File: src/rtl/ldpc_3gpp_dec_llr_waddr_gen.sv
// ldpc_3gpp_dec_llr_waddr_gen: column-block-major LLR RAM write address generator and frame controller
module ldpc_3gpp_dec_llr_waddr_gen #(
    parameter int pADDR_W = 8,
    parameter int pDAT_W  = 32,
    parameter int pCOL_W  = 7,
    parameter int pZC_W   = 9
) (
    input  logic               iclk,
    input  logic               ireset,
    input  logic               iclkena,
    input  logic [pZC_W-1:0]   iused_zc,
    input  logic [pCOL_W-1:0]  iused_col,
    input  logic               ival,
    input  logic               isop,
    input  logic               ieop,
    input  logic [pDAT_W-1:0]  idat,
    input  logic               ibuf_release,
    output logic               ordy,
    output logic               owrite,
    output logic [pADDR_W-1:0] oLLR_waddr,
    output logic [pDAT_W-1:0]  oLLR_wdat,
    output logic               odone,
    output logic               oerr,
    output logic               ofull
);
    typedef enum logic [1:0] {IDLE, WRITE, FULL} state_t;

    state_t              state_q, state_d;
    logic [pZC_W-1:0]    zc_cnt_q, zc_cnt_d, used_zc_q, used_zc_d;
    logic [pCOL_W-1:0]   col_cnt_q, col_cnt_d, used_col_q, used_col_d;
    logic [pADDR_W-1:0]  col_base_q, col_base_d, waddr_q, waddr_d;
    logic [pDAT_W-1:0]   wdat_q, wdat_d;
    logic                owrite_q, owrite_d, done_q, done_d, err_q, err_d;
    logic                acc, start, wr, zc_last, last, fin;
    logic [pZC_W-1:0]    uz, zc_cur;
    logic [pCOL_W-1:0]   uc, col_cur;
    logic [pADDR_W-1:0]  base_cur;

    assign ordy       = state_q != FULL;
    assign ofull      = state_q == FULL;
    assign owrite     = owrite_q;
    assign oLLR_waddr = waddr_q;
    assign oLLR_wdat  = wdat_q;
    assign odone      = done_q;
    assign oerr       = err_q;

    // An isop word starts a fresh frame from the live sizes; otherwise continue from the latched counters.
    always_comb begin
        acc        = ival & ordy & iclkena;
        start      = acc & isop;
        wr         = start | (acc & (state_q == WRITE));
        uz         = start ? iused_zc : used_zc_q;
        uc         = start ? iused_col : used_col_q;
        zc_cur     = start ? '0 : zc_cnt_q;
        col_cur    = start ? '0 : col_cnt_q;
        base_cur   = start ? '0 : col_base_q;
        zc_last    = zc_cur == uz - pZC_W'(1);
        last       = zc_last & (col_cur == uc - pCOL_W'(1));
        fin        = last | ieop;
        state_d    = state_q;
        zc_cnt_d   = zc_cnt_q;
        col_cnt_d  = col_cnt_q;
        col_base_d = col_base_q;
        used_zc_d  = used_zc_q;
        used_col_d = used_col_q;
        waddr_d    = waddr_q;
        wdat_d     = wdat_q;
        owrite_d   = 1'b0;
        done_d     = 1'b0;
        err_d      = 1'b0;
        if (state_q == FULL && ibuf_release)
            state_d = IDLE;
        if (wr) begin
            used_zc_d  = uz;
            used_col_d = uc;
            owrite_d   = 1'b1;
            waddr_d    = base_cur + pADDR_W'(zc_cur);
            wdat_d     = idat;
            zc_cnt_d   = zc_last ? '0 : zc_cur + pZC_W'(1);
            col_cnt_d  = zc_last ? col_cur + pCOL_W'(1) : col_cur;
            col_base_d = zc_last ? base_cur + pADDR_W'(uz) : base_cur;
            state_d    = fin ? FULL : WRITE;
            done_d     = fin;
            err_d      = (start && state_q == WRITE) || (fin && !(last && ieop));
        end
    end

    // State register; clock enable freezes everything, reset discards any frame in progress.
    always_ff @(posedge iclk) begin
        if (!ireset) begin
            state_q    <= IDLE;
            zc_cnt_q   <= '0;
            col_cnt_q  <= '0;
            col_base_q <= '0;
            used_zc_q  <= '0;
            used_col_q <= '0;
            waddr_q    <= '0;
            wdat_q     <= '0;
            owrite_q   <= 1'b0;
            done_q     <= 1'b0;
            err_q      <= 1'b0;
        end else if (iclkena) begin
            state_q    <= state_d;
            zc_cnt_q   <= zc_cnt_d;
            col_cnt_q  <= col_cnt_d;
            col_base_q <= col_base_d;
            used_zc_q  <= used_zc_d;
            used_col_q <= used_col_d;
            waddr_q    <= waddr_d;
            wdat_q     <= wdat_d;
            owrite_q   <= owrite_d;
            done_q     <= done_d;
            err_q      <= err_d;
        end
    end
endmodule

File: config.mk
export PLATFORM = ihp-sg13g2
export DESIGN_NAME = ldpc_3gpp_dec_llr_waddr_gen
export DESIGN_NICKNAME = d
export VERILOG_FILES = /design/src/rtl/ldpc_3gpp_dec_llr_waddr_gen.sv
export SDC_FILE = /design/constraint.sdc
export NUM_CORES = 1
export LEC_CHECK = 0
export ABC_AREA = 1
export BUFFER_PORTS_ARGS = -buffer_cell sg13g2_buf_2
export CORE_MARGIN = 24
export CORE_UTILIZATION = 30
export DETAILED_ROUTE_END_ITERATION = 12
export PLACE_DENSITY = 0.54
export SKIP_LAST_GASP = 1
export SLEW_MARGIN = 20
export SYNTH_ARGS = -nofsm -noshare
export SYNTH_HDL_FRONTEND = slang
export SYNTH_SLANG_ARGS = --single-unit
export TNS_END_PERCENT = 100
File: constraint.sdc
create_clock -name iclk -period 3 [get_ports iclk]
set_input_delay 0.3 -clock iclk [delete_from_list [all_inputs] [get_ports iclk]]
set_output_delay 0.3 -clock iclk [all_outputs]
set_load 0.02 [all_outputs]
==> flow_metrics.env, run 1 <==
export IMPL_status="finished, violations left"
export IMPL_violations="max-fanout violations"
export IMPL_cp_startpoint="state_q[0]$_SDFFE_PN0P_"
export IMPL_required_ps=3180
export IMPL_cts_tree="built"
export IMPL_hpwl_um=16020
export IMPL_synth_cell_types=34
export IMPL_dr_wl_metal4_um=141
export IMPL_num_vias=4428
export IMPL_routedWlPerCell_um=22.62
export IMPL_leakage_nw=1125
export IMPL_path_max_fanout=8
export IMPL_die_w_um=219.5
export IMPL_instances_no_fill=857
export IMPL_crit_end="col_base_q[0]$_SDFFE_PN0P_"
export IMPL_max_freq_mhz=411.9
export IMPL_hold_class="in2reg"
export IMPL_taps=0
export IMPL_numCtsBuffers=17
export IMPL_ys_warn_count=1
export IMPL_fp_dieH_um=219.5
export IMPL_crit_buf_inv=4
export IMPL_drv_fanout=1
export IMPL_synth_area_mm2=0.008823
export IMPL_syn_to_final_growth_pct=26.47
export IMPL_drt_metal2_wl_um=9523
export IMPL_rows=44
export IMPL_cp_end_kind="flip-flop"
export IMPL_path_depth=20
export IMPL_start_util_pct=30.96
export IMPL_cts_sinks=85
export IMPL_rrSetupSlack_ps=570
export IMPL_antenna_cells=0
export IMPL_finalCriticalPeriod_ps=2428
export IMPL_crit_chain="inv_4, nand2_2, nand2_2, buf_1, nand2_2, nand2_2, nand3_1, nor2_2, nand3_1, nor2_2, nand2_1, nand2_1, xnor2_1, inv_1, nand3_1, nor2_2, inv_1, nor2_1, o21ai_1, a21oi_1"
export IMPL_worst_ir_drop_vdd_v=0.003499
export IMPL_ant_nets=0
export IMPL_ios=100
export IMPL_fin_crit_sh_pct=80.94
export IMPL_drive_gt1_share_pct=16.92
export IMPL_cts_setup_buffers=0
export IMPL_drv_slew=0
export IMPL_hold_depth=3
export IMPL_design_area_mm2=0.01116
export IMPL_setup_viol=0
export IMPL_first_pass_iters=4
export IMPL_worst_slew_pin_slew_ps=305.4
export IMPL_antenna_found_initial=0
export IMPL_path_delay_family="simple AND/OR/NAND/NOR gates"
export IMPL_layout_common_cells="103 x inv_1, 99 x buf_2, 89 x nand2_1"
export IMPL_yosysSeqAreaShare_pct=47.19
export IMPL_n_fill_cell=1867
export IMPL_dr_wl_metal3_um=9723
export IMPL_fin_nets=903
export IMPL_synth_seq_cells=85
export IMPL_syn_instance_count=636
export IMPL_io_buffers=99
export IMPL_dieArea_mm2=0.04818
export IMPL_drc_errors=0
export IMPL_critPathKind="reg2reg"
export IMPL_fin_setup_tns_ps=0
export IMPL_holdWs_ps=205.0
export IMPL_placed_area_mm2=0.01035
export IMPL_track_usage_pct=5.499
export IMPL_cts_buffer_depth=2
export IMPL_r2r_start="state_q[0]$_SDFFE_PN0P_"
export IMPL_viasPerCell=5.167
export IMPL_maxCapViolCount=0
export IMPL_timing_slew_headroom_pct=87.82
export IMPL_ctsHtreeMaxLevel=4
export IMPL_routed_wl_um=19390
export IMPL_slowest_delay_ps=200
export IMPL_drt_iter0_drc=170
export IMPL_grt_pass1_wl_um=29700
export IMPL_r2r_end="col_base_q[0]$_SDFFE_PN0P_"
export IMPL_cp_data_arrival_time_ps=2610
export IMPL_postSynthAreaPerCell_um2=13.87
export IMPL_post_place_cells=829
export IMPL_cts_repair_resized=0
export IMPL_mostFrequentLayoutCell="inv_1"
export IMPL_rsz0062_at_grt="no"
export IMPL_grt_pass1_vias=4636
export IMPL_crit_slowest_cell="dfrbpq_1"
export IMPL_grt_start_max_net_pins=17
export IMPL_rr_worst_depth=20
export IMPL_routabilityCongestion=0.5669
export IMPL_gr_total_overflow=0
export IMPL_clk_pin_slew_ps=30
export IMPL_core_area_mm2=0.02850
export IMPL_clk_latency_ps=300
export IMPL_p_per_area_mw_per_mm2=276.8
export IMPL_cts_root_buffer="buf_8"
export IMPL_holdBufCountCts=0
export IMPL_crit_top_cell="nand2_2"
export IMPL_crit_path_start_kind="flip-flop"
export IMPL_skew_ps=5.216
export IMPL_hold_viol=0
-- state kept, by name, indices dropped and copies added (netlist names) --
register and flops:
oLLR_waddr 8, owrite 1, odone 1, used_zc_q 9, oerr 1, used_col_q 7
col_cnt_q 7, state_q 2, zc_cnt_q 9, col_base_q 8, oLLR_wdat 32
-- final cells by class --
cell class	count	area, µm²	share of cell area, %
Tie cell	85	616.9	5.528
Timing Repair Buffer	139	1212	10.86
Sequential cell	85	4164	37.32
Clock buffer	17	749.3	6.715
Clock inverter	11	59.88	0.5366
Multi-Input combinational cell	424	3823	34.26
Inverter	96	533.4	4.780
-- through the flow --
step	total power [mW]	utilization [%]	setup slack (ps)
6_report	3.088	39.15	571.9
5_1_grt	3.197	39.15	232.3
4_1_cts	3.115	39.15	515.2
3_5_place_dp	1.918	36.31	287.1
3_3_place_gp	1.917	36.31	332.6
2_1_floorplan	1.815	-	927.9
-- cell families (layout without fill, tap and decap cells) --
kind of cell / Yosys count / count (layout) / synth area share (%)
xor gates and xnor gates: 16 / 16 / 2.632
DFF: 85 / 85 / 47.19
and+or+nand+nor: 242 / 242 / 22.58
AOI/OAI and AO/OA: 165 / 165 / 17.91
other: 1 / 85 / 0.08226
muxes: 1 / 1 / 0.2056
buffers and inverters: 126 / 263 / 9.398
-- synthesized netlist by cell type (all sizes together) --
| master | number | area [µm²] |
|---|---|---|
| a21o | 7 | 88.91 |
| a21oi | 89 | 818.3 |
| a221oi | 7 | 101.6 |
| a22oi | 5 | 54.24 |
| and2 | 8 | 72.58 |
| and3 | 1 | 12.70 |
| buf | 30 | 295.7 |
| dfrbpq | 85 | 4164 |
| inv | 96 | 533.4 |
| mux2 | 1 | 18.14 |
| nand2 | 101 | 776.6 |
| nand2b | 13 | 117.9 |
| nand3 | 35 | 317.5 |
| nand3b | 2 | 25.40 |
| nand4 | 3 | 32.66 |
| nor2 | 67 | 504.4 |
| nor2b | 6 | 61.69 |
| nor3 | 4 | 50.80 |
| nor4 | 1 | 10.89 |
| o21ai | 57 | 517.1 |
| or2 | 1 | 9.072 |
| tiehi | 1 | 7.258 |
| xnor2 | 14 | 203.2 |
| xor2 | 2 | 29.03 |
-- routing by layer --
| layer | track usage (%) | vias to the layer above | share of wire, % |
|---|---|---|---|
| Metal1 | - | 2471 | - |
| Metal2 | 12.17 | 1923 | 49 |
| Metal3 | 9.999 | 34 | 50 |
| Metal4 | 0 | 0 | 0.73 |
| Metal5 | 0 | - | 0 |
-- worst min-delay path: cells and delay by family --
family | cells | cell delay (ps)
compound gates | 2 | 110
buf+inv | 1 | 60
-- power by group --
group          internal, mW  switching, mW  total (mW)
logic                 0.104          0.179       0.283
registers              1.60         0.0160        1.62
clock network         0.809          0.376        1.19
total                  2.52          0.571        3.09
-- worst min-delay path by stage --
| stage | slack [ps] | from | end |
|---|---|---|---|
| final | 200 | idat[2] | oLLR_wdat[2]$_SDFFE_PN0P_ |
| after global routing | 190 | idat[2] | oLLR_wdat[2]$_SDFFE_PN0P_ |
| after CTS | 190 | idat[2] | oLLR_wdat[2]$_SDFFE_PN0P_ |
| after detailed placement | 280 | oLLR_wdat[10]$_SDFFE_PN0P_ | oLLR_wdat[10]$_SDFFE_PN0P_ |
| after global placement | 280 | oLLR_wdat[29]$_SDFFE_PN0P_ | oLLR_wdat[29]$_SDFFE_PN0P_ |
| after floorplan | 280 | zc_cnt_q[2]$_SDFFE_PN0P_ | zc_cnt_q[2]$_SDFFE_PN0P_ |
(Power assumes the default switching activity.)
==> run 2, diff against run 1 <==
Settings changed: PLACE_DENSITY 0.54 to 0.56.
Clock period 3 ns to 2.2 ns, I/O delays scaled along.
==> run 2 against run 1 <==
  * Maximum frequency up 8.8%
  * The flow finishes with violations (max-fanout violations, negative setup slack)
  * Worst setup slack worse by 600 ps
  * Sequential cell count unchanged
  * Largest power group unchanged
  * Clock power up 35%
  * Largest cell class unchanged
  * Via count up 8.6%
  * Core utilization up 3.1 points
  * Total power up 38%
  * Non-clock buffer count up 102
  * Critical path depth up 1
  * First-iteration DRC count down 11%
==> flow_metrics.env, run 2 (synthesis results as in run 1) <==
export IMPL_status="finished, violations left"
export IMPL_violations="max-fanout violations, negative setup slack"
export IMPL_p_total_mw=4.257
export IMPL_p_seq_share_pct=51.9
export IMPL_p_per_area_mw_per_mm2=353.7
export IMPL_grt_pass1_wl_um=30150
export IMPL_gr_total_overflow=0
export IMPL_cts_root_buffer="buf_8"
export IMPL_grt_pass1_vias=4938
export IMPL_dr_wl_metal3_um=9757
export IMPL_top_layer="Metal4"
export IMPL_instances_no_fill=959
export IMPL_io_buffers=99
export IMPL_cp_end_kind="flip-flop"
export IMPL_r2r_start="state_q[0]$_SDFFE_PN0P_"
export IMPL_grt_start_max_net_pins=17
export IMPL_hold_class="in2reg"
export IMPL_numCtsBuffers=17
export IMPL_largest_register_ffs=32
export IMPL_fin_nets=1005
export IMPL_taps=0
export IMPL_viasPerCell=5.013
export IMPL_cts_sinks=85
export IMPL_hold_viol=0
export IMPL_fp_dieH_um=219.5
export IMPL_holdPathEnd="oLLR_wdat[28]$_SDFFE_PN0P_"
export IMPL_drive_gt1_share_pct=18.35
export IMPL_antenna_found_initial=0
export IMPL_worst_slack_ps=-32.49
export IMPL_clk_pin_slew_ps=30
export IMPL_maxCapViolCount=0
export IMPL_routedWlPerCell_um=20.31
export IMPL_routed_wl_um=19480
export IMPL_clockPowerShare_pct=37.9
export IMPL_timing_slew_headroom_pct=90.39
export IMPL_ctsHtreeMaxLevel=4
export IMPL_dpl_worst_slack_ps=-117.9
export IMPL_hold_depth=3
export IMPL_rows=44
export IMPL_holdBufCountCts=0
export IMPL_hp_start="idat[28]"
export IMPL_skew_ps=21.30
export IMPL_routabilityCongestion=0.5767
export IMPL_critPathKind="reg2reg"
export IMPL_p_sw_share_pct=18.56
export IMPL_ant_nets=0
export IMPL_dr_wl_metal4_um=159
export IMPL_drt_iter0_drc=152
export IMPL_slowest_delay_ps=200
export IMPL_holdWs_ps=120.2
export IMPL_crit_slowest_cell="dfrbpq_2"
export IMPL_crit_chain="inv_4, nand2_2, buf_4, nand3b_1, nand2_2, nand3_1, nor2_2, nand3_1, nor2_2, buf_1, nand2_2, nand2_2, xnor2_1, nor3_2, nand3_1, nor3_2, buf_1, nand2_1, nand2_1, nand2_1, nor2b_2"
export IMPL_first_pass_iters=4
export IMPL_track_usage_pct=5.473
export IMPL_p_sw_mw=0.7901
export IMPL_drc_errors=0
export IMPL_num_vias=4807
export IMPL_finalCriticalPeriod_ps=2232
export IMPL_core_area_mm2=0.02850
export IMPL_rr_worst_depth=21
export IMPL_pwr_share_comb_pct=10.2
export IMPL_syn_to_final_growth_pct=36.42
export IMPL_die_w_um=219.5
export IMPL_clk_latency_ps=310
export IMPL_rrSetupSlack_ps=-30
export IMPL_leakage_nw=1075
export IMPL_fin_crit_sh_pct=101.5
export IMPL_max_freq_mhz=447.9
export IMPL_cts_tree="built"
export IMPL_p_int_mw=3.466
export IMPL_dieArea_mm2=0.04818
export IMPL_drv_slew=0
export IMPL_cts_buffer_depth=2
export IMPL_post_place_cells=922
export IMPL_start_util_pct=30.96
export IMPL_path_delay_family="simple AND/OR/NAND/NOR gates"
export IMPL_ios=100
export IMPL_required_ps=2390
export IMPL_drv_fanout=1
export IMPL_path_max_fanout=8
export IMPL_cp_data_arrival_time_ps=2420
export IMPL_n_fill_cell=1864
export IMPL_setup_viol=2
export IMPL_worst_ir_drop_vdd_v=0.01879
export IMPL_crit_path_start_kind="flip-flop"
export IMPL_antenna_cells=0
export IMPL_worst_slew_pin_slew_ps=241.1
export IMPL_rsz0062_at_grt="yes"
export IMPL_drt_metal2_wl_um=9564
export IMPL_crit_buf_inv=4
export IMPL_r2r_end="col_cnt_q[6]$_SDFFE_PN0P_"
export IMPL_crit_top_cell="nand2_2"
export IMPL_layout_common_cells="123 x buf_1, 111 x buf_2, 102 x inv_1"
export IMPL_mostFrequentLayoutCell="buf_1"
export IMPL_hpwl_um=15940
[run 2: how the worst max path moves through the flow]
stage                                  from                        end  slack (ps)  depth (start not counted)
finish              state_q[0]$_SDFFE_PN0P_  col_cnt_q[6]$_SDFFE_PN0P_         -30                         21
global route        state_q[0]$_SDFFE_PN0P_  col_cnt_q[5]$_SDFFE_PN0P_        -230                         20
CTS                 state_q[0]$_SDFFE_PN0P_          oerr$_SDFFE_PN0P_           7                         18
detailed placement                  iclkena  col_cnt_q[6]$_SDFFE_PN0P_        -120                         23
global placement                       ival  col_cnt_q[2]$_SDFFE_PN0P_         -80                         19
floorplan                              ival  col_cnt_q[6]$_SDFFE_PN0P_         210                         19
[run 2: per-layer routing]
metal | track usage [%] | vias up
Metal1 | - | 2681
Metal2 | 11.99 | 2094
Metal3 | 10.02 | 32
Metal4 | 0.03651 | 0
Metal5 | 0 | -
[run 2: power by group through the flow]
| stage | logic [mW] | registers, mW | clock network [mW] |
|---|---|---|---|
| finish | 0.434 | 2.21 | 1.61 |
| global route | 0.489 | 2.21 | 1.71 |
| CTS | 0.426 | 2.21 | 1.64 |
| detailed placement | 0.423 | 2.23 | 0 |
| global placement | 0.423 | 2.22 | 0 |
| floorplan | 0.224 | 2.25 | 0 |
[run 2: area by class of cell]
class	instances	area [µm²]	share of cell area [%]
multi-input cells	424	3870	32.15
inverters	96	535.2	4.447
tie cells	85	616.9	5.125
repair buffers	241	2038	16.93
clock inverters	11	59.88	0.4974
flip-flops and latches	85	4168	34.62
clock buffers	17	749.3	6.226
[run 2: repair_timing]
action | 4_1_cts | 5_1_grt
gates resized for setup | 0 | 21
setup buffers | 0 | 9
endpoints found under the setup margin | 0 | 29
[run 2: worst reg2reg max path, stage delays in order, from the launching register on]
cell and delay [ps]:
dfrbpq_2 200, inv_4 30, nand2_2 50, buf_4 120
nand3b_1 110, nand2_2 60, nand3_1 160, nor2_2 130
nand3_1 130, nor2_2 80, buf_1 90, nand2_2 60
nand2_2 50, xnor2_1 120, nor3_2 130, nand3_1 140
nor3_2 160, buf_1 100, nand2_1 50, nand2_1 40
nand2_1 50, nor2b_2 80
[run 2: through the flow]
| step | cell area [µm²] | setup TNS, ps | util [%] |
|---|---|---|---|
| 6_report | 12040 | -46.06 | 42.23 |
| 5_1_grt | 12040 | -2381 | 42.23 |
| 4_1_cts | 11900 | 0 | 41.74 |
| 3_5_place_dp | 11090 | -1465 | 38.90 |
| 3_3_place_gp | 11090 | -789.7 | 38.90 |
| 2_1_floorplan | 9433 | 0 | - |
==> run 3, diff against run 2 <==
Settings changed: SKIP_CTS_REPAIR_TIMING set to 1.
Clock period 2.2 ns to 1.8 ns, I/O delays scaled along.
==> run 3 against run 2 <==
  * The flow still finishes with violations (max-fanout violations, negative setup slack)
  * Core utilization rose by 1.2 points
  * Count of clock-buffer cells in the layout unchanged
  * Via count up 1.1%
  * Register-to-register slack got worse by 340 ps
  * Routed wire length up 1.1%
  * Total power increased by 23%
  * Die area did not move
  * Cell count is 4.1% higher
  * Sequential cell count unchanged
  * Critical path type unchanged
  * Largest cell class unchanged
  * Largest power group unchanged
==> flow_metrics.env, run 3 (synthesis results as in run 1) <==
export IMPL_status="finished, violations left"
export IMPL_violations="max-fanout violations, negative setup slack"
export IMPL_rr_worst_depth=20
export IMPL_largest_register_ffs=32
export IMPL_cp_end_kind="flip-flop"
export IMPL_grt_start_max_net_pins=17
export IMPL_hpwl_um=16160
export IMPL_p_per_area_mw_per_mm2=422.8
export IMPL_cts_root_buffer="buf_8"
export IMPL_drt_iter0_drc=206
export IMPL_ios=100
export IMPL_syn_to_final_growth_pct=40.43
export IMPL_hold_viol=0
export IMPL_r2r_end="col_cnt_q[6]$_SDFFE_PN0P_"
export IMPL_max_freq_mhz=460.8
export IMPL_required_ps=1980
export IMPL_track_usage_pct=5.503
export IMPL_instances_no_fill=998
export IMPL_critPathKind="reg2reg"
export IMPL_hold_class="in2reg"
export IMPL_dpl_worst_slack_ps=-508.3
export IMPL_utilization_pct=43.47
export IMPL_post_place_cells=960
export IMPL_rsz0062_at_grt="yes"
export IMPL_rrSetupSlack_ps=-370
export IMPL_routedWlPerCell_um=19.74
export IMPL_mostFrequentLayoutCell="buf_1"
export IMPL_numCtsBuffers=17
export IMPL_num_vias=4860
export IMPL_gr_total_overflow=0
export IMPL_cp_startpoint="state_q[0]$_SDFFE_PN0P_"
export IMPL_viasPerCell=4.870
export IMPL_timing_slew_headroom_pct=90.63
export IMPL_drc_errors=0
export IMPL_clk_pin_slew_ps=30
export IMPL_layout_common_cells="156 x buf_1, 116 x buf_2, 99 x inv_1"
export IMPL_cp_data_arrival_time_ps=2350
export IMPL_die_w_um=219.5
export IMPL_setup_viol=30
export IMPL_crit_path_start_kind="flip-flop"
export IMPL_fin_nets=1044
export IMPL_fin_crit_sh_pct=120.6
export IMPL_io_buffers=99
export IMPL_drv_slew=0
export IMPL_dieArea_mm2=0.04818
export IMPL_core_area_mm2=0.02850
export IMPL_worst_slack_ps=-370.3
export IMPL_start_util_pct=30.96
export IMPL_cts_sinks=85
export IMPL_fp_dieH_um=219.5
export IMPL_first_pass_iters=4
export IMPL_antenna_found_initial=0
export IMPL_routed_wl_um=19700
export IMPL_path_max_fanout=6
export IMPL_cts_buffer_depth=2
export IMPL_fin_setup_tns_ps=-7109
export IMPL_ctsHtreeMaxLevel=4
export IMPL_leakage_nw=1064
export IMPL_dr_wl_metal3_um=9906
export IMPL_worst_ir_drop_vdd_v=0.004291
export IMPL_p_total_mw=5.239
export IMPL_cts_tree="built"
export IMPL_maxCapViolCount=0
export IMPL_skew_ps=5.505
export IMPL_clk_latency_ps=300
export IMPL_ant_nets=0
export IMPL_drive_gt1_share_pct=19.24
export IMPL_antenna_cells=0
export IMPL_taps=0
export IMPL_rows=44
export IMPL_drv_fanout=1
export IMPL_grt_pass1_wl_um=30540
export IMPL_drt_metal2_wl_um=9534
export IMPL_routabilityCongestion=0.5661
export IMPL_crit_end="col_cnt_q[6]$_SDFFE_PN0P_"
export IMPL_r2r_start="state_q[0]$_SDFFE_PN0P_"
export IMPL_dr_wl_metal4_um=254
export IMPL_finalCriticalPeriod_ps=2170
export IMPL_grt_pass1_vias=5123
export IMPL_worst_slew_pin_slew_ps=235.0
[run 3: cell types whose count changed in the layout (fill, tap and decap cells not counted), moves of 2 or more]
cell	before	now
nor2_2	11	9
buf_2	111	116
buf_8	5	7
nand2_2	16	23
a21oi_2	2	6
nor2_1	56	58
inv_1	102	99
a21oi_1	87	83
nand2_1	85	78
inv_2	4	6
buf_1	123	156
[run 3: routing by layer]
layer | vias to the layer above | part of all wire [%] | global-route usage, %
Metal1 | 2754 | - | -
Metal2 | 2063 | 48 | 11.97
Metal3 | 41 | 50 | 10.17
Metal4 | 2 | 1.3 | 0
Metal5 | - | 0.020 | 0
[run 3: final cells by class]
class	instances	area [µm²]
Sequential cell	85	4166
Inverter	96	544.3
Fill cell	1824	16110
Clock inverter	11	59.88
Tie cell	85	616.9
Clock buffer	17	749.3
Timing Repair Buffer	280	2355
Multi-Input combinational cell	424	3899
[run 3: metrics by stage]
stage | cell area [µm²] | hold slack [ps]
after floorplan | 9497 | 283.3
after global placement | 11350 | 276.0
after detailed placement | 11350 | 277.7
after CTS | 12160 | 56.69
after global routing | 12390 | 59.50
final | 12390 | 83.32
[run 3: where the power goes]
group | switching (mW) | internal [mW]
clock | 0.633 | 1.35
combinational | 0.324 | 0.235
sequential | 0.0245 | 2.67
total | 0.982 | 4.26
[run 3: worst min-delay path by stage]
stage          slack, ps                          to                  startpoint  depth (start not counted)
4_1_cts               60  oLLR_wdat[20]$_SDFFE_PN0P_                    idat[20]                          3
2_1_floorplan        280    zc_cnt_q[2]$_SDFFE_PN0P_    zc_cnt_q[2]$_SDFFE_PN0P_                          2
3_3_place_gp         280  oLLR_wdat[24]$_SDFFE_PN0P_  oLLR_wdat[24]$_SDFFE_PN0P_                          2
3_5_place_dp         280  oLLR_wdat[27]$_SDFFE_PN0P_  oLLR_wdat[27]$_SDFFE_PN0P_                          2
5_1_grt               60  oLLR_wdat[20]$_SDFFE_PN0P_                    idat[20]                          3
6_report              80  oLLR_wdat[20]$_SDFFE_PN0P_                    idat[20]                          3
[run 3: worst max-delay path, stage by stage, from the launching register on]
cell	delay [ps]
dfrbpq_2	190
inv_4	30
nand2_2	80
nand2_2	70
buf_8	90
nand2_2	40
nand2_2	50
nand3_1	140
nor2_2	130
nand3_1	150
nor2_2	100
nand3_1	110
nand2_2	50
nand3_1	140
nor3_2	130
nand3_1	140
nor3_2	150
nand3_1	120
nand2_1	60
nand2_2	50
nor2b_2	40
